$ cat src/rtl/ultrasonic_pkg.sv
// rtl/ultrasonic_pkg.sv - shared types and default constants for the ultrasonic ranging blocks
package ultrasonic_pkg;

  typedef enum logic [2:0] {
    S_IDLE,
    S_ARMED,
    S_WAIT_ECHO,
    S_MEASURE,
    S_DRAIN
  } meter_state_t;

  // 50 MHz clock: 58 us of round trip per centimetre, 1 ms echo start window
  localparam int CLKS_PER_CM = 2900;
  localparam int MAX_CM      = 400;
  localparam int WAIT_CYCLES = 50000;

  // Trigger generator: 100 ms measurement period, 10 us trigger pulse
  localparam int TRIG_PERIOD_CYCLES = 5_000_000;
  localparam int TRIG_PULSE_CYCLES  = 500;

endpackage

$ cat src/rtl/echo_sync.sv
// rtl/echo_sync.sv - two-flop synchroniser for the asynchronous echo pin
module echo_sync (
  input  logic clk,
  input  logic reset,
  input  logic d,
  output logic q
);

  logic meta;

  always_ff @(posedge clk) begin
    if (reset) begin
      meta <= 1'b0;
      q    <= 1'b0;
    end else begin
      meta <= d;
      q    <= meta;
    end
  end

endmodule

$ cat src/rtl/echo_distance_meter.sv
// rtl/echo_distance_meter.sv - measures echo pulse width after each trigger, reports whole centimetres
module echo_distance_meter
  import ultrasonic_pkg::*;
#(
  parameter int CLKS_PER_CM = ultrasonic_pkg::CLKS_PER_CM,
  parameter int MAX_CM      = ultrasonic_pkg::MAX_CM,
  parameter int WAIT_CYCLES = ultrasonic_pkg::WAIT_CYCLES,
  parameter int DIST_W      = 9
) (
  input  logic              clk,
  input  logic              reset,
  input  logic              trigg,
  input  logic              echo,
  output logic [DIST_W-1:0] distance,
  output logic              valid,
  output logic              timeout,
  output logic              busy
);

  localparam int WAIT_W = $clog2(WAIT_CYCLES);
  localparam int PRE_W  = $clog2(CLKS_PER_CM);
  localparam int CM_W   = $clog2(MAX_CM + 1);

  meter_state_t state, state_n;

  logic              echo_s;
  logic              trigg_d;
  logic              trigg_rise;
  logic [WAIT_W-1:0] wait_cnt;
  logic [PRE_W-1:0]  presc;
  logic [CM_W-1:0]   cm_cnt;

  logic wait_clr, wait_inc, meas_start, meas_count, ld_dist, to_set;
  logic wait_done, pre_last, cm_full;

  echo_sync u_echo_sync (
    .clk   (clk),
    .reset (reset),
    .d     (echo),
    .q     (echo_s)
  );

  assign trigg_rise = trigg && !trigg_d;
  assign wait_done  = (wait_cnt == WAIT_W'(WAIT_CYCLES - 1));
  assign pre_last   = (presc == PRE_W'(CLKS_PER_CM - 1));
  assign cm_full    = (cm_cnt == CM_W'(MAX_CM));
  assign busy       = (state != S_IDLE);

  always_comb begin
    state_n    = state;
    wait_clr   = 1'b0;
    wait_inc   = 1'b0;
    meas_start = 1'b0;
    meas_count = 1'b0;
    ld_dist    = 1'b0;
    to_set     = 1'b0;
    case (state)
      S_IDLE: begin
        if (trigg_rise) state_n = S_ARMED;
      end
      S_ARMED: begin
        if (!trigg) begin
          wait_clr = 1'b1;
          state_n  = S_WAIT_ECHO;
        end
      end
      S_WAIT_ECHO: begin
        wait_inc = 1'b1;
        if (echo_s) begin
          meas_start = 1'b1;
          state_n    = S_MEASURE;
        end else if (wait_done) begin
          to_set  = 1'b1;
          state_n = S_IDLE;
        end
      end
      S_MEASURE: begin
        if (!echo_s) begin
          ld_dist = 1'b1;
          state_n = S_IDLE;
        end else begin
          meas_count = 1'b1;
          if (pre_last && cm_full) begin
            to_set  = 1'b1;
            state_n = S_DRAIN;
          end
        end
      end
      S_DRAIN: begin
        if (!echo_s) state_n = S_IDLE;
      end
      default: state_n = S_IDLE;
    endcase
  end

  always_ff @(posedge clk) begin
    if (reset) begin
      state    <= S_IDLE;
      trigg_d  <= 1'b0;
      wait_cnt <= '0;
      presc    <= '0;
      cm_cnt   <= '0;
      distance <= '0;
      valid    <= 1'b0;
      timeout  <= 1'b0;
    end else begin
      state   <= state_n;
      trigg_d <= trigg;
      valid   <= ld_dist;
      timeout <= to_set;

      if (wait_clr) begin
        wait_cnt <= '0;
      end else if (wait_inc) begin
        wait_cnt <= wait_cnt + WAIT_W'(1);
      end

      // The entry cycle already sees echo_s high, so it counts as the first cycle
      if (meas_start) begin
        presc  <= PRE_W'(1);
        cm_cnt <= '0;
      end else if (meas_count) begin
        if (pre_last) begin
          presc <= '0;
          if (!cm_full) cm_cnt <= cm_cnt + CM_W'(1);
        end else begin
          presc <= presc + PRE_W'(1);
        end
      end

      if (ld_dist) distance <= DIST_W'(cm_cnt);
    end
  end

endmodule

$ cat config.mk
export PLATFORM = ihp-sg13g2
export DESIGN_NAME = echo_distance_meter
export DESIGN_NICKNAME = d
export VERILOG_FILES = /design/src/rtl/ultrasonic_pkg.sv /design/src/rtl/echo_sync.sv /design/src/rtl/echo_distance_meter.sv
export SDC_FILE = /design/constraint.sdc
export NUM_CORES = 1
export LEC_CHECK = 0
export BUFFER_PORTS_ARGS = -buffer_cell sg13g2_buf_2
export CAP_MARGIN = 20
export CORE_MARGIN = 20
export CORE_UTILIZATION = 40
export DETAILED_ROUTE_END_ITERATION = 10
export GPL_TIMING_DRIVEN = 0
export SYNTH_ARGS = -nofsm -noshare
export SYNTH_HDL_FRONTEND = slang
export SYNTH_HIERARCHICAL = 1
export SYNTH_SLANG_ARGS = --single-unit
$ cat constraint.sdc
create_clock -name clk -period 2.85 [get_ports clk]
set_input_delay 0.4275 -clock clk [delete_from_list [all_inputs] [get_ports clk]]
set_output_delay 0.4275 -clock clk [all_outputs]
set_load 0.01 [all_outputs]
==> results of run 1 <==
==> area by class of cell <==
class / instances / area [sq um]
Fill cell: 690 / 6035
Sequential cell: 54 / 2645
Multi-Input combinational cell: 222 / 2175
Tie cell: 54 / 391.9
Timing Repair Buffer: 27 / 223.2
Buffer: 10 / 136.1
Clock buffer: 9 / 130.6
Inverter: 7 / 38.10
Clock inverter: 2 / 10.89
==> cell usage in the layout, fill, tap and decap left out <==
cell             Yosys  layout
sg13g2_nor4_2        3       3
sg13g2_a22oi_1       3       3
sg13g2_nand3_1      13      13
sg13g2_nor2_2        2       2
sg13g2_and4_1        1       1
sg13g2_nor3_1       10      10
sg13g2_a21oi_1      18      18
sg13g2_buf_16        1       1
sg13g2_xor2_1       20      20
sg13g2_and3_1        1       1
sg13g2_nand3b_1      2       2
sg13g2_inv_1         7       9
sg13g2_nor4_1        5       5
sg13g2_or2_2         1       1
sg13g2_or3_1         6       6
sg13g2_or2_1         3       3
sg13g2_buf_2         1      16
sg13g2_nand2_1      40      40
sg13g2_nand2b_1     10      10
sg13g2_xnor2_1       7       7
sg13g2_buf_1         6      18
sg13g2_o21ai_1       8       8
sg13g2_tiehi         2      54
sg13g2_a221oi_1      2       2
sg13g2_buf_8         1       1
sg13g2_a21o_1        2       2
sg13g2_nor2b_1       4       4
sg13g2_mux2_1        3       3
sg13g2_dfrbpq_1     54      54
sg13g2_and2_1        6       6
sg13g2_nor2_1       41      41
sg13g2_buf_4         1      10
sg13g2_nand4_1      11      11
==> power groups by stage <==
stage                     registers, mW  clock network (mW)  logic (mW)
after floorplan                    1.06                   0      0.0838
after global placement             1.06                   0       0.107
after detailed placement           1.06                   0       0.114
after CTS                          1.04               0.290       0.114
after global routing               1.04               0.315       0.129
final                              1.04               0.277       0.114
==> registers in the layout, summed over array words and instances (netlist names) <==
name	count
timeout	1
valid	1
state	3
trigg_d	1
u_echo_sync/q	1
cm_cnt	9
u_echo_sync/meta	1
wait_cnt	16
presc	12
distance	9
==> worst max-delay path by stage <==
stage,endpoint,slack [ns],cells past startpoint
finish,wait_cnt[15],1.33,8
global route,wait_cnt[15],1.19,8
CTS,wait_cnt[15],1.33,8
detailed placement,wait_cnt[15],1.34,8
global placement,cm_cnt[8],1.44,7
floorplan,cm_cnt[8],1.61,7
==> routing by layer <==
| metal | global-route usage (%) | vias to the layer above | part of all wire (%) |
|---|---|---|---|
| Metal4 | 0 | 0 | 1.4 |
| Metal5 | 0 | - | 0 |
| Metal1 | - | 1170 | - |
| Metal3 | 7.301 | 17 | 43 |
| Metal2 | 11.56 | 854 | 55 |
==> kinds of logic (layout without fill, tap and decap cells) <==
logic type | count (synthesis) | in the layout | synth area share, %
and+or+nand+nor | 159 | 159 | 28.07
other | 2 | 54 | 0.2898
muxes | 3 | 3 | 1.087
buffers and inverters | 17 | 55 | 3.477
AOI/OAI and AO/OA | 33 | 33 | 6.445
DFF | 54 | 54 | 52.81
xor gates and xnor gates | 27 | 27 | 7.823
==> impl_results.html, run 1 <==
<table>
<tr><th>Metric</th><th>Value</th></tr>
<tr><th colspan="2">Outcome</th></tr>
<tr><td>Status</td><td>completed</td></tr>
<tr><th colspan="2">Worst setup path</th></tr>
<tr><td>Endpoint kind of the worst setup timing path</td><td>flop</td></tr>
<tr><td>Worst flop-to-flop path endpoint</td><td>wait_cnt[15]</td></tr>
<tr><td>Worst Setup Path Type</td><td>flop to flop</td></tr>
<tr><td>Most common cell type on the critical path</td><td>sg13g2_buf_1</td></tr>
<tr><td>Endpoint required time on the critical path</td><td>2.97 ns</td></tr>
<tr><td>CP Cell Sequence</td><td>buf_16 &gt; buf_1 &gt; or2_2 &gt; nor4_2 &gt; buf_1 &gt; nand4_1 &gt; xor2_1 &gt; nor2_2</td></tr>
<tr><td>Count of buffering cells on the critical path with inverters included</td><td>3</td></tr>
<tr><td>Crit path DAT</td><td>1.64 ns</td></tr>
<tr><td>Cells on worst reg2reg path</td><td>8</td></tr>
<tr><td>Origin of the critical flop-to-flop path</td><td>state[0]</td></tr>
<tr><td>Cell family with the largest share of critical-path delay</td><td>simple AND/OR/NAND/NOR gates</td></tr>
<tr><td>Reg2Reg Setup Slack</td><td>1.33 ns</td></tr>
<tr><td>Source of the critical timing path</td><td>state[0]</td></tr>
<tr><td>Slowest stage delay, CP</td><td>0.22 ns</td></tr>
<tr><td>Setup crit start kind</td><td>flop</td></tr>
<tr><td>Cell with the largest stage delay on the worst path</td><td>sg13g2_dfrbpq_1</td></tr>
<tr><td>Maximum fanout along the worst path</td><td>8</td></tr>
<tr><th colspan="2">Clock tree</th></tr>
<tr><td>Clock-pin slew on the worst setup and hold paths</td><td>0.05 ns</td></tr>
<tr><td>Hold-fix buffers, CTS</td><td>0</td></tr>
<tr><td>Post-CTS setup buffers</td><td>0</td></tr>
<tr><td>Cell at the root of the clock tree</td><td>sg13g2_buf_4</td></tr>
<tr><td>Clock tree from TritonCTS</td><td>done</td></tr>
<tr><td>Later-pin clock latency in the skew report</td><td>0.24 ns</td></tr>
<tr><td>H-tree depth</td><td>3</td></tr>
<tr><td>Number of CTS-inserted buffers</td><td>9</td></tr>
<tr><td>CTS Buffer Depth</td><td>2</td></tr>
<tr><td>Post_cts resized</td><td>0</td></tr>
<tr><td>TritonCTS Sinks</td><td>54</td></tr>
<tr><th colspan="2">Place</th></tr>
<tr><td>Post-DP HPWL</td><td>5659 microns</td></tr>
<tr><td>Worst slack, placed</td><td>1.341 ns</td></tr>
<tr><td>Placed Cells</td><td>374</td></tr>
<tr><td>I/O Buffers</td><td>15</td></tr>
<tr><td>RePlAce Congestion</td><td>0.4877</td></tr>
<tr><td>Dpl cell area</td><td>0.005610 sq mm</td></tr>
<tr><th colspan="2">STA</th></tr>
<tr><td>Hold Vio Cnt, Final</td><td>0</td></tr>
<tr><td>Count of endpoints failing setup in the final report</td><td>0</td></tr>
<tr><td>Tcrit/Tclk final</td><td>53.23%</td></tr>
<tr><td>Final hold slack</td><td>0.2711 ns</td></tr>
<tr><td>Setup TNS after final layout</td><td>0 ns</td></tr>
<tr><td>Number of slew-limit violations in the final report</td><td>0</td></tr>
<tr><td>Number of max-fanout violations in the final report</td><td>0</td></tr>
<tr><td>Clk_skew</td><td>0.004587 ns</td></tr>
<tr><td>Post-layout worst setup margin</td><td>1.333 ns</td></tr>
<tr><td>Tightest Pin Transition</td><td>0.3062 ns</td></tr>
<tr><td>Max-slew headroom</td><td>87.79%</td></tr>
<tr><td>Fmax</td><td>659.2 MHz</td></tr>
<tr><td>Clock period minus worst slack</td><td>1.517 ns</td></tr>
<tr><td>RSZ-0062 raised after global routing</td><td>false</td></tr>
<tr><th colspan="2">Routing</th></tr>
<tr><td>Detailed Route Iter0 Violations</td><td>63</td></tr>
<tr><td>Metal2 layer wirelength in the final routing</td><td>4064 microns</td></tr>
<tr><td>DRC violations left</td><td>0</td></tr>
<tr><td>Antenna Violating Nets Remaining</td><td>0</td></tr>
<tr><td>Metal3 WL</td><td>3162 microns</td></tr>
<tr><td>DR WL Metal4</td><td>105 microns</td></tr>
<tr><td>Routed length per instance</td><td>19.04 microns</td></tr>
<tr><td>First-pass iteration count of the detailed router</td><td>4</td></tr>
<tr><td>Routed via count</td><td>2041</td></tr>
<tr><td>Total Routed Length</td><td>7332 microns</td></tr>
<tr><td>Detailed-route vias per instance</td><td>5.301</td></tr>
<tr><th colspan="2">Yosys</th></tr>
<tr><td>Top cell types by occurrence after synthesis</td><td>sg13g2_dfrbpq_1 (54), sg13g2_nor2_1 (41), sg13g2_nand2_1 (40)</td></tr>
<tr><td>Number of cells produced by synthesis</td><td>295</td></tr>
<tr><td>Cell area after synthesis</td><td>0.005010 sq mm</td></tr>
<tr><td>Warnings from Yosys</td><td>4</td></tr>
<tr><td>Cell type contributing the most total cell area after synthesis</td><td>sg13g2_dfrbpq_1</td></tr>
<tr><td>Share of the synthesized area in the top cell type</td><td>52.81%</td></tr>
<tr><td>Leading post-synthesis cells by cell area</td><td>sg13g2_dfrbpq_1 (53%), sg13g2_nor2_1 (5.9%), sg13g2_nand2_1 (5.8%)</td></tr>
<tr><td>Post-synthesis average cell area</td><td>16.98 sq um</td></tr>
<tr><td>Portion of the post-synthesis area used by sequential elements</td><td>52.81%</td></tr>
<tr><td>Most used standard cell by instance count after synthesis</td><td>sg13g2_dfrbpq_1</td></tr>
<tr><td>Number of library cell types mapped by synthesis</td><td>33</td></tr>
<tr><td>Post-synth top flop</td><td>sg13g2_dfrbpq_1</td></tr>
<tr><td>Post-synthesis sequential element count</td><td>54</td></tr>
<tr><th colspan="2">Hold path</th></tr>
<tr><td>Hold worst-path end</td><td>u_echo_sync/q</td></tr>
<tr><td>Worst Hold Class</td><td>flop to flop</td></tr>
<tr><td>Count of cells along the worst hold path</td><td>1</td></tr>
<tr><td>Start point of the worst min-delay path</td><td>u_echo_sync/meta</td></tr>
<tr><th colspan="2">Power and ir drop</th></tr>
<tr><td>Power density normalized to cell area</td><td>249.2 mW/mm^2</td></tr>
<tr><td>Logic pwr share</td><td>7.9%</td></tr>
<tr><td>Clock power share</td><td>19.3%</td></tr>
<tr><td>Sequential group share of total power</td><td>72.8%</td></tr>
<tr><td>Total Power Consumption</td><td>1.433 mW</td></tr>
<tr><td>Leakage</td><td>396.8 nW</td></tr>
<tr><td>Sw power</td><td>231.3 uW</td></tr>
<tr><td>Total internal power</td><td>1.201 mW</td></tr>
<tr><td>Switching power as a share of total power</td><td>16.14%</td></tr>
<tr><td>Maximum ir drop on the vdd rail</td><td>0.002981 V</td></tr>
<tr><th colspan="2">Layout</th></tr>
<tr><td>Final #Nets</td><td>389</td></tr>
<tr><td>Cell area after layout</td><td>0.005752 sq mm</td></tr>
<tr><td>Area growth from synthesis to layout</td><td>14.81%</td></tr>
<tr><td>Count of inserted antenna diode cells</td><td>0</td></tr>
<tr><td>Share of the core filled with cells in the final layout</td><td>48.80%</td></tr>
<tr><td>Proportion of layout cells with a drive suffix above 1</td><td>8.831%</td></tr>
<tr><td>Cell Count, Final, Fillers Out</td><td>385</td></tr>
<tr><th colspan="2">Global routing</th></tr>
<tr><td>Vias in the first global route</td><td>2152</td></tr>
<tr><td>Wire length of the first global-routing pass</td><td>12250 microns</td></tr>
<tr><td>Antenna violations before repair</td><td>0</td></tr>
<tr><td>Global-route usage over all layers</td><td>4.590%</td></tr>
<tr><td>Global-route congestion overflow total</td><td>0</td></tr>
<tr><td>Maximum number of pins on one net before global-route repair</td><td>9</td></tr>
<tr><th colspan="2">Run</th></tr>
<tr><td>Max_cap viols</td><td>0</td></tr>
<tr><th colspan="2">Die</th></tr>
<tr><td>Die area</td><td>0.02308 sq mm</td></tr>
<tr><td>Number of rows created at floorplan</td><td>28</td></tr>
<tr><td>Well-tap cell count</td><td>0</td></tr>
<tr><td>Placeable core area</td><td>0.01179 sq mm</td></tr>
<tr><td>Floorplan die height</td><td>151.9 microns</td></tr>
<tr><td>Starting Density</td><td>42.50%</td></tr>
<tr><td>Num ports</td><td>16</td></tr>
<tr><td>Die extent in x</td><td>151.9 microns</td></tr>
</table>
No activity file was read; power rests on OpenSTA's default activity.
==> run 2: changes to the inputs <==
==> constraint.sdc (replaced) <==
create_clock -name clk -period 1.33 [get_ports clk]
set_input_delay 0.1995 -clock clk [delete_from_list [all_inputs] [get_ports clk]]
set_output_delay 0.1995 -clock clk [all_outputs]
set_load 0.01 [all_outputs]
==> impl_results.html, run 2 (synthesis gave the netlist of run 1 again) <==
<table>
<tr><th>Metric</th><th>Value</th></tr>
<tr><th colspan="2">Routing</th></tr>
<tr><td>Total Routed Length</td><td>7614 microns (+3.8%)</td></tr>
<tr><td>First-pass iteration count of the detailed router</td><td>4 (unchanged)</td></tr>
<tr><td>Detailed Route Iter0 Violations</td><td>70 (+11%)</td></tr>
<tr><td>Routed via count</td><td>2119 (+3.8%)</td></tr>
<tr><td>Routed length per instance</td><td>19.32 microns (+1.5%)</td></tr>
<tr><td>Detailed-route vias per instance</td><td>5.378 (+1.5%)</td></tr>
<tr><td>Antenna Violating Nets Remaining</td><td>0 (unchanged)</td></tr>
<tr><td>DRC violations left</td><td>0 (unchanged)</td></tr>
<tr><th colspan="2">STA</th></tr>
<tr><td>Tcrit/Tclk final</td><td>98.39% (+45 points)</td></tr>
<tr><td>Hold Vio Cnt, Final</td><td>0 (unchanged)</td></tr>
<tr><td>Tightest Pin Transition</td><td>0.3139 ns (+0.007788 ns)</td></tr>
<tr><td>Fmax</td><td>764.2 MHz (+16%)</td></tr>
<tr><td>Final hold slack</td><td>0.1224 ns (-0.1487 ns)</td></tr>
<tr><td>Number of slew-limit violations in the final report</td><td>0 (unchanged)</td></tr>
<tr><td>Count of endpoints failing setup in the final report</td><td>0 (unchanged)</td></tr>
<tr><td>Max-slew headroom</td><td>87.48% (-0.31 points)</td></tr>
<tr><td>Clock period minus worst slack</td><td>1.309 ns (-0.2084 ns)</td></tr>
<tr><td>Clk_skew</td><td>0.004910 ns (+0.0003232 ns)</td></tr>
<tr><td>Number of max-fanout violations in the final report</td><td>0 (unchanged)</td></tr>
<tr><th colspan="2">Clock tree</th></tr>
<tr><td>Hold-fix buffers, CTS</td><td>0 (unchanged)</td></tr>
<tr><td>TritonCTS Sinks</td><td>54 (unchanged)</td></tr>
<tr><td>CTS Buffer Depth</td><td>2 (unchanged)</td></tr>
<tr><td>H-tree depth</td><td>3 (unchanged)</td></tr>
<tr><td>Cell at the root of the clock tree</td><td>sg13g2_buf_4</td></tr>
<tr><td>Number of CTS-inserted buffers</td><td>9 (unchanged)</td></tr>
<tr><td>Later-pin clock latency in the skew report</td><td>0.24 ns (about the same)</td></tr>
<tr><td>Clock tree from TritonCTS</td><td>done</td></tr>
<tr><td>Clock-pin slew on the worst setup and hold paths</td><td>0.05 ns (about the same)</td></tr>
<tr><th colspan="2">Worst setup path</th></tr>
<tr><td>Endpoint required time on the critical path</td><td>1.45 ns (-1.52 ns)</td></tr>
<tr><td>Count of buffering cells on the critical path with inverters included</td><td>2 (-1)</td></tr>
<tr><td>Cell with the largest stage delay on the worst path</td><td>sg13g2_dfrbpq_2</td></tr>
<tr><td>Cell family with the largest share of critical-path delay</td><td>simple AND/OR/NAND/NOR gates</td></tr>
<tr><td>Most common cell type on the critical path</td><td>sg13g2_nor4_2</td></tr>
<tr><td>Endpoint kind of the worst setup timing path</td><td>flop</td></tr>
<tr><td>Slowest stage delay, CP</td><td>0.21 ns (about the same)</td></tr>
<tr><td>Setup crit start kind</td><td>flop</td></tr>
<tr><td>Maximum fanout along the worst path</td><td>8 (unchanged)</td></tr>
<tr><td>Crit path DAT</td><td>1.43 ns (-0.21 ns)</td></tr>
<tr><td>CP Cell Sequence</td><td>or2_1 &gt; nor4_2 &gt; nand3_1 &gt; buf_2 &gt; buf_4 &gt; nor4_2 &gt; mux2_1</td></tr>
<tr><td>Worst Setup Path Type</td><td>flop to flop</td></tr>
<tr><th colspan="2">Die</th></tr>
<tr><td>Die area</td><td>0.02308 sq mm (unchanged)</td></tr>
<tr><td>Die extent in x</td><td>151.9 microns (unchanged)</td></tr>
<tr><td>Starting Density</td><td>42.50% (unchanged)</td></tr>
<tr><td>Well-tap cell count</td><td>0 (unchanged)</td></tr>
<tr><td>Floorplan die height</td><td>151.9 microns (unchanged)</td></tr>
<tr><td>Number of rows created at floorplan</td><td>28 (unchanged)</td></tr>
<tr><td>Num ports</td><td>16 (unchanged)</td></tr>
<tr><td>Placeable core area</td><td>0.01179 sq mm (unchanged)</td></tr>
<tr><th colspan="2">Layout</th></tr>
<tr><td>Proportion of layout cells with a drive suffix above 1</td><td>13.96% (+5.1 points)</td></tr>
<tr><td>Share of the core filled with cells in the final layout</td><td>50.06% (+1.3 points)</td></tr>
<tr><td>Max reg flops</td><td>16 (unchanged)</td></tr>
<tr><td>Fillers</td><td>692 (+0.29%)</td></tr>
<tr><td>Area growth from synthesis to layout</td><td>17.78%</td></tr>
<tr><td>Commonest non-fill, non-tap cells in the layout</td><td>sg13g2_tiehi (54), sg13g2_dfrbpq_1 (46), sg13g2_nor2_1 (40)</td></tr>
<tr><td>Registers with the most flip-flops</td><td>wait_cnt (16), presc (12)</td></tr>
<tr><td>Count of inserted antenna diode cells</td><td>0 (unchanged)</td></tr>
<tr><td>Final #Nets</td><td>398 (+2.3%)</td></tr>
<tr><td>Commonest non-fill, non-tap cell in the layout</td><td>sg13g2_tiehi</td></tr>
<tr><td>Reg with most FFs</td><td>wait_cnt</td></tr>
<tr><th colspan="2">Global routing</th></tr>
<tr><td>Global-route congestion overflow total</td><td>0 (unchanged)</td></tr>
<tr><td>Maximum number of pins on one net before global-route repair</td><td>9 (unchanged)</td></tr>
<tr><td>Wire length of the first global-routing pass</td><td>12470 microns (+1.8%)</td></tr>
<tr><td>Antenna violations before repair</td><td>0 (unchanged)</td></tr>
<tr><td>Global-route usage over all layers</td><td>4.663% (+0.072 points)</td></tr>
<tr><td>Vias in the first global route</td><td>2181 (+1.3%)</td></tr>
<tr><th colspan="2">Power and ir drop</th></tr>
<tr><td>Leakage</td><td>388.3 nW (-2.1%)</td></tr>
<tr><td>Maximum ir drop on the vdd rail</td><td>0.005631 V (+89%)</td></tr>
<tr><td>Power density normalized to cell area</td><td>517.8 mW/mm^2 (+110%)</td></tr>
<tr><th colspan="2">Place</th></tr>
<tr><td>RePlAce Congestion</td><td>0.4877 (unchanged)</td></tr>
<tr><td>I/O Buffers</td><td>15 (unchanged)</td></tr>
<tr><td>Post-DP HPWL</td><td>5659 microns (unchanged)</td></tr>
<tr><th colspan="2">Run</th></tr>
<tr><td>Max_cap viols</td><td>0 (unchanged)</td></tr>
<tr><th colspan="2">Hold path</th></tr>
<tr><td>Worst Hold Class</td><td>input port to flop</td></tr>
<tr><th colspan="2">Outcome</th></tr>
<tr><td>Status</td><td>completed</td></tr>
</table>
-- run 2: cell types whose count changed in the layout (fill, tap and decap cells not counted), moves of 2 or more --
| cell | previous run | this run |
|---|---|---|
| sg13g2_dfrbpq_1 | 54 | 46 |
| sg13g2_dfrbpq_2 | 0 | 8 |
| sg13g2_buf_4 | 10 | 14 |
| sg13g2_buf_1 | 18 | 21 |
| sg13g2_buf_8 | 1 | 3 |
| sg13g2_nor4_1 | 5 | 3 |
| sg13g2_nor4_2 | 3 | 5 |
-- run 2: path summary, 6_finish.rpt --
check	slack, ns	to	depth (start not counted)	startpoint
setup reg to reg	0.02	cm_cnt[8]	7	presc[2]
setup / recovery	0.02	cm_cnt[8]	7	presc[2]
hold reg to reg	0.27	u_echo_sync/q	1	u_echo_sync/meta
hold / removal	0.12	u_echo_sync/meta	2	echo
-- run 2: layout make-up --
| cell class | count | area (sq um) | share of cell area [%] |
|---|---|---|---|
| flip-flops and latches | 54 | 2660 | 45.08 |
| multi-input cells | 222 | 2219 | 37.61 |
| repair buffers | 38 | 366.5 | 6.212 |
| clock inverters | 2 | 10.89 | 0.1845 |
| tie cells | 54 | 391.9 | 6.642 |
| plain buffers | 8 | 83.46 | 1.415 |
| inverters | 7 | 38.10 | 0.6458 |
| clock buffers | 9 | 130.6 | 2.214 |
-- run 2: stage by stage --
step	power [mW]	cells	instance area [sq um]	setup TNS, ns	worst slack, ns
global route	3.173	394	5900	-0.2557	-0.04906
detailed placement	2.510	374	5610	-1.932	-0.1794
global placement	2.495	362	5523	-0.2887	-0.07714
floorplan	2.443	347	5387	0	0.09462
finish	3.055	394	5900	0	0.02137
CTS	3.102	392	5859	0	0.01223
-- run 2: repair_timing --
action | 4_1_cts | 5_1_grt
hold endpoints to repair | 0 | 0
setup buffers | 8 | 4
gates resized for setup | 9 | 17
pin swaps | 4 | 6
endpoints found under the setup margin | 26 | 20
-- run 2: where the power goes --
part	switching, mW	internal [mW]
clock network	0.331	0.254
logic	0.143	0.0876
registers	0.0166	2.22
-- run 2: layer usage --
metal,up-vias,wire [microns],global-route usage (%)
Metal5,-,28,0
Metal4,5,276,0
Metal3,44,3177,7.301
Metal2,883,4132,11.90
Metal1,1187,-,-
==> run 3: changes to the inputs <==
--- a/config.mk
+++ b/config.mk
@@ -10,7 +10,7 @@
 export CORE_MARGIN = 20
 export CORE_UTILIZATION = 40
 export DETAILED_ROUTE_END_ITERATION = 10
-export GPL_TIMING_DRIVEN = 0
+export PLACE_DENSITY = 0.63
 export SYNTH_ARGS = -nofsm -noshare
 export SYNTH_HDL_FRONTEND = slang
 export SYNTH_HIERARCHICAL = 1
==> impl_results.html, run 3 (synthesis gave the netlist of run 1 again) <==
<table>
<tr><th>Metric</th><th>Value</th></tr>
<tr><th colspan="2">Outcome</th></tr>
<tr><td>Status</td><td>completed</td></tr>
<tr><th colspan="2">Routing</th></tr>
<tr><td>DR WL Metal4</td><td>48 microns (-83%)</td></tr>
<tr><td>Metal2 layer wirelength in the final routing</td><td>3842 microns (-7.0%)</td></tr>
<tr><td>Routed via count</td><td>2106 (-0.61%)</td></tr>
<tr><td>Routed length per instance</td><td>18.13 microns (-6.2%)</td></tr>
<tr><td>Detailed-route vias per instance</td><td>5.305 (-1.4%)</td></tr>
<tr><td>DRC violations left</td><td>0 (unchanged)</td></tr>
<tr><td>Metal3 WL</td><td>3308 microns (+4.1%)</td></tr>
<tr><td>First-pass iteration count of the detailed router</td><td>4 (unchanged)</td></tr>
<tr><td>Total Routed Length</td><td>7199 microns (-5.5%)</td></tr>
<tr><td>Detailed Route Iter0 Violations</td><td>76 (+8.6%)</td></tr>
<tr><td>Antenna Violating Nets Remaining</td><td>0 (unchanged)</td></tr>
<tr><th colspan="2">Layout</th></tr>
<tr><td>Final #Nets</td><td>401 (+0.75%)</td></tr>
<tr><td>Cell area after layout</td><td>0.005782 sq mm (-2.0%)</td></tr>
<tr><td>Registers with the most flip-flops</td><td>wait_cnt (16), presc (12)</td></tr>
<tr><td>Commonest non-fill, non-tap cell in the layout</td><td>sg13g2_tiehi</td></tr>
<tr><td>Share of the core filled with cells in the final layout</td><td>49.06% (-1.0 points)</td></tr>
<tr><td>Fillers</td><td>723 (+4.5%)</td></tr>
<tr><td>Commonest non-fill, non-tap cells in the layout</td><td>sg13g2_tiehi (54), sg13g2_dfrbpq_1 (52), sg13g2_nor2_1 (41)</td></tr>
<tr><td>Area growth from synthesis to layout</td><td>15.43%</td></tr>
<tr><td>Reg with most FFs</td><td>wait_cnt</td></tr>
<tr><td>Max reg flops</td><td>16 (unchanged)</td></tr>
<tr><td>Count of inserted antenna diode cells</td><td>0 (unchanged)</td></tr>
<tr><td>Proportion of layout cells with a drive suffix above 1</td><td>8.564% (-5.4 points)</td></tr>
<tr><th colspan="2">Clock tree</th></tr>
<tr><td>Clock-pin slew on the worst setup and hold paths</td><td>0.05 ns (about the same)</td></tr>
<tr><td>Number of CTS-inserted buffers</td><td>9 (unchanged)</td></tr>
<tr><td>Later-pin clock latency in the skew report</td><td>0.23 ns (about the same)</td></tr>
<tr><td>H-tree depth</td><td>3 (unchanged)</td></tr>
<tr><td>CTS Buffer Depth</td><td>2 (unchanged)</td></tr>
<tr><td>Cell at the root of the clock tree</td><td>sg13g2_buf_4</td></tr>
<tr><td>Clock tree from TritonCTS</td><td>done</td></tr>
<tr><td>TritonCTS Sinks</td><td>54 (unchanged)</td></tr>
<tr><th colspan="2">Hold path</th></tr>
<tr><td>Worst Hold Class</td><td>input port to flop</td></tr>
<tr><th colspan="2">Die</th></tr>
<tr><td>Starting Density</td><td>42.50% (unchanged)</td></tr>
<tr><td>Number of rows created at floorplan</td><td>28 (unchanged)</td></tr>
<tr><td>Well-tap cell count</td><td>0 (unchanged)</td></tr>
<tr><td>Die area</td><td>0.02308 sq mm (unchanged)</td></tr>
<tr><td>Die extent in x</td><td>151.9 microns (unchanged)</td></tr>
<tr><td>Num ports</td><td>16 (unchanged)</td></tr>
<tr><td>Placeable core area</td><td>0.01179 sq mm (unchanged)</td></tr>
<tr><td>Floorplan die height</td><td>151.9 microns (unchanged)</td></tr>
<tr><th colspan="2">Power and ir drop</th></tr>
<tr><td>Maximum ir drop on the vdd rail</td><td>0.004203 V (-25%)</td></tr>
<tr><td>Power density normalized to cell area</td><td>522.3 mW/mm^2 (+0.86%)</td></tr>
<tr><td>Leakage</td><td>387.0 nW (-0.34%)</td></tr>
<tr><th colspan="2">Worst setup path</th></tr>
<tr><td>Cell family with the largest share of critical-path delay</td><td>simple AND/OR/NAND/NOR gates</td></tr>
<tr><td>CP Cell Sequence</td><td>nand3b_1 &gt; nor2_1 &gt; nand3_1 &gt; buf_1 &gt; buf_1 &gt; or3_1 &gt; a21oi_1</td></tr>
<tr><td>Setup crit start kind</td><td>flop</td></tr>
<tr><td>Most common cell type on the critical path</td><td>sg13g2_buf_1</td></tr>
<tr><td>Count of buffering cells on the critical path with inverters included</td><td>2 (unchanged)</td></tr>
<tr><td>Crit path DAT</td><td>1.34 ns (-0.09 ns)</td></tr>
<tr><td>Cell with the largest stage delay on the worst path</td><td>sg13g2_dfrbpq_1</td></tr>
<tr><td>Endpoint required time on the critical path</td><td>1.44 ns (about the same)</td></tr>
<tr><td>Maximum fanout along the worst path</td><td>7 (-1)</td></tr>
<tr><td>Slowest stage delay, CP</td><td>0.22 ns (about the same)</td></tr>
<tr><td>Worst Setup Path Type</td><td>flop to flop</td></tr>
<tr><td>Endpoint kind of the worst setup timing path</td><td>flop</td></tr>
<tr><th colspan="2">Global routing</th></tr>
<tr><td>Vias in the first global route</td><td>2174 (-0.32%)</td></tr>
<tr><td>Maximum number of pins on one net before global-route repair</td><td>9 (unchanged)</td></tr>
<tr><td>Global-route usage over all layers</td><td>4.462% (-0.20 points)</td></tr>
<tr><td>Global-route congestion overflow total</td><td>0 (unchanged)</td></tr>
<tr><td>Wire length of the first global-routing pass</td><td>12020 microns (-3.6%)</td></tr>
<tr><td>Antenna violations before repair</td><td>0 (unchanged)</td></tr>
<tr><th colspan="2">Run</th></tr>
<tr><td>Max_cap viols</td><td>0 (unchanged)</td></tr>
<tr><th colspan="2">STA</th></tr>
<tr><td>Number of max-fanout violations in the final report</td><td>0 (unchanged)</td></tr>
<tr><td>Hold Vio Cnt, Final</td><td>0 (unchanged)</td></tr>
<tr><td>Count of endpoints failing setup in the final report</td><td>0 (unchanged)</td></tr>
<tr><td>Fmax</td><td>813.5 MHz (+6.5%)</td></tr>
<tr><td>Setup TNS after final layout</td><td>0 ns (unchanged)</td></tr>
<tr><td>Tcrit/Tclk final</td><td>92.43% (-6.0 points)</td></tr>
<tr><td>RSZ-0062 raised after global routing</td><td>false</td></tr>
<tr><td>Number of slew-limit violations in the final report</td><td>0 (unchanged)</td></tr>
<tr><td>Max-slew headroom</td><td>87.83% (+0.35 points)</td></tr>
<tr><td>Clock period minus worst slack</td><td>1.229 ns (-0.07938 ns)</td></tr>
<tr><td>Clk_skew</td><td>0.005352 ns (+0.0004417 ns)</td></tr>
<tr><td>Tightest Pin Transition</td><td>0.3051 ns (-0.008882 ns)</td></tr>
<tr><th colspan="2">Place</th></tr>
<tr><td>RePlAce Congestion</td><td>0.4834 (-0.88%)</td></tr>
<tr><td>Dpl cell area</td><td>0.005621 sq mm (+0.19%)</td></tr>
<tr><td>I/O Buffers</td><td>15 (unchanged)</td></tr>
<tr><td>Post-DP HPWL</td><td>5566 microns (-1.7%)</td></tr>
</table>
## run 3: worst paths after layout
check	startpoint	endpoint	slack [ns]	cells after the start
hold reg to reg	u_echo_sync/meta	u_echo_sync/q	0.27	1
hold / removal	echo	u_echo_sync/meta	0.11	2
setup / recovery	state[1]	cm_cnt[3]	0.10	7
setup reg to reg	state[1]	cm_cnt[3]	0.10	7
## run 3: per-layer routing
layer	vias to the layer above	track usage (%)	share of wire, %
Metal1	1191	-	-
Metal2	900	10.91	53
Metal3	15	7.345	46
Metal4	0	0	0.67
Metal5	-	0	0
## run 3: worst reg2reg max path, stage by stage (launching register included)
cell and delay (ns):
sg13g2_dfrbpq_1 0.22, sg13g2_nand3b_1 0.14, sg13g2_nor2_1 0.15, sg13g2_nand3_1 0.14, sg13g2_buf_1 0.11, sg13g2_buf_1 0.12, sg13g2_or3_1 0.16, sg13g2_a21oi_1 0.07
## run 3: report_power, final
group / switching (mW) / internal, mW
sequential: 0.0169 / 2.22
combinational: 0.134 / 0.0657
clock: 0.330 / 0.254
total: 0.481 / 2.54
## run 3: cell type report
cell class | instances | area, sq um | area share, %
Timing Repair Buffer | 49 | 386.5 | 6.683
Inverter | 7 | 38.10 | 0.6589
Multi-Input combinational cell | 222 | 2175 | 37.62
Clock inverter | 2 | 10.89 | 0.1883
Clock buffer | 9 | 130.6 | 2.259
Tie cell | 54 | 391.9 | 6.778
Sequential cell | 54 | 2649 | 45.81
## run 3: repair_timing
action | CTS | global route
setup buffers | 0 | 2
hold endpoints to repair | 0 | 0
setup endpoints to repair | 0 | 9
gates resized for setup | 0 | 2
hold buffers | 0 | 0
## run 3: through the flow
| step | setup WS, ns | total power, mW | hold WS [ns] | cells |
|---|---|---|---|---|
| after global placement | 0.1323 | 2.464 | 0.2551 | 384 |
| after floorplan | 0.09462 | 2.443 | 0.2432 | 347 |
| final | 0.1007 | 3.020 | 0.1130 | 397 |
| after detailed placement | 0.05833 | 2.466 | 0.2587 | 384 |
| after CTS | 0.05681 | 3.047 | 0.09673 | 395 |
| after global routing | 0.0003808 | 3.129 | 0.08352 | 397 |
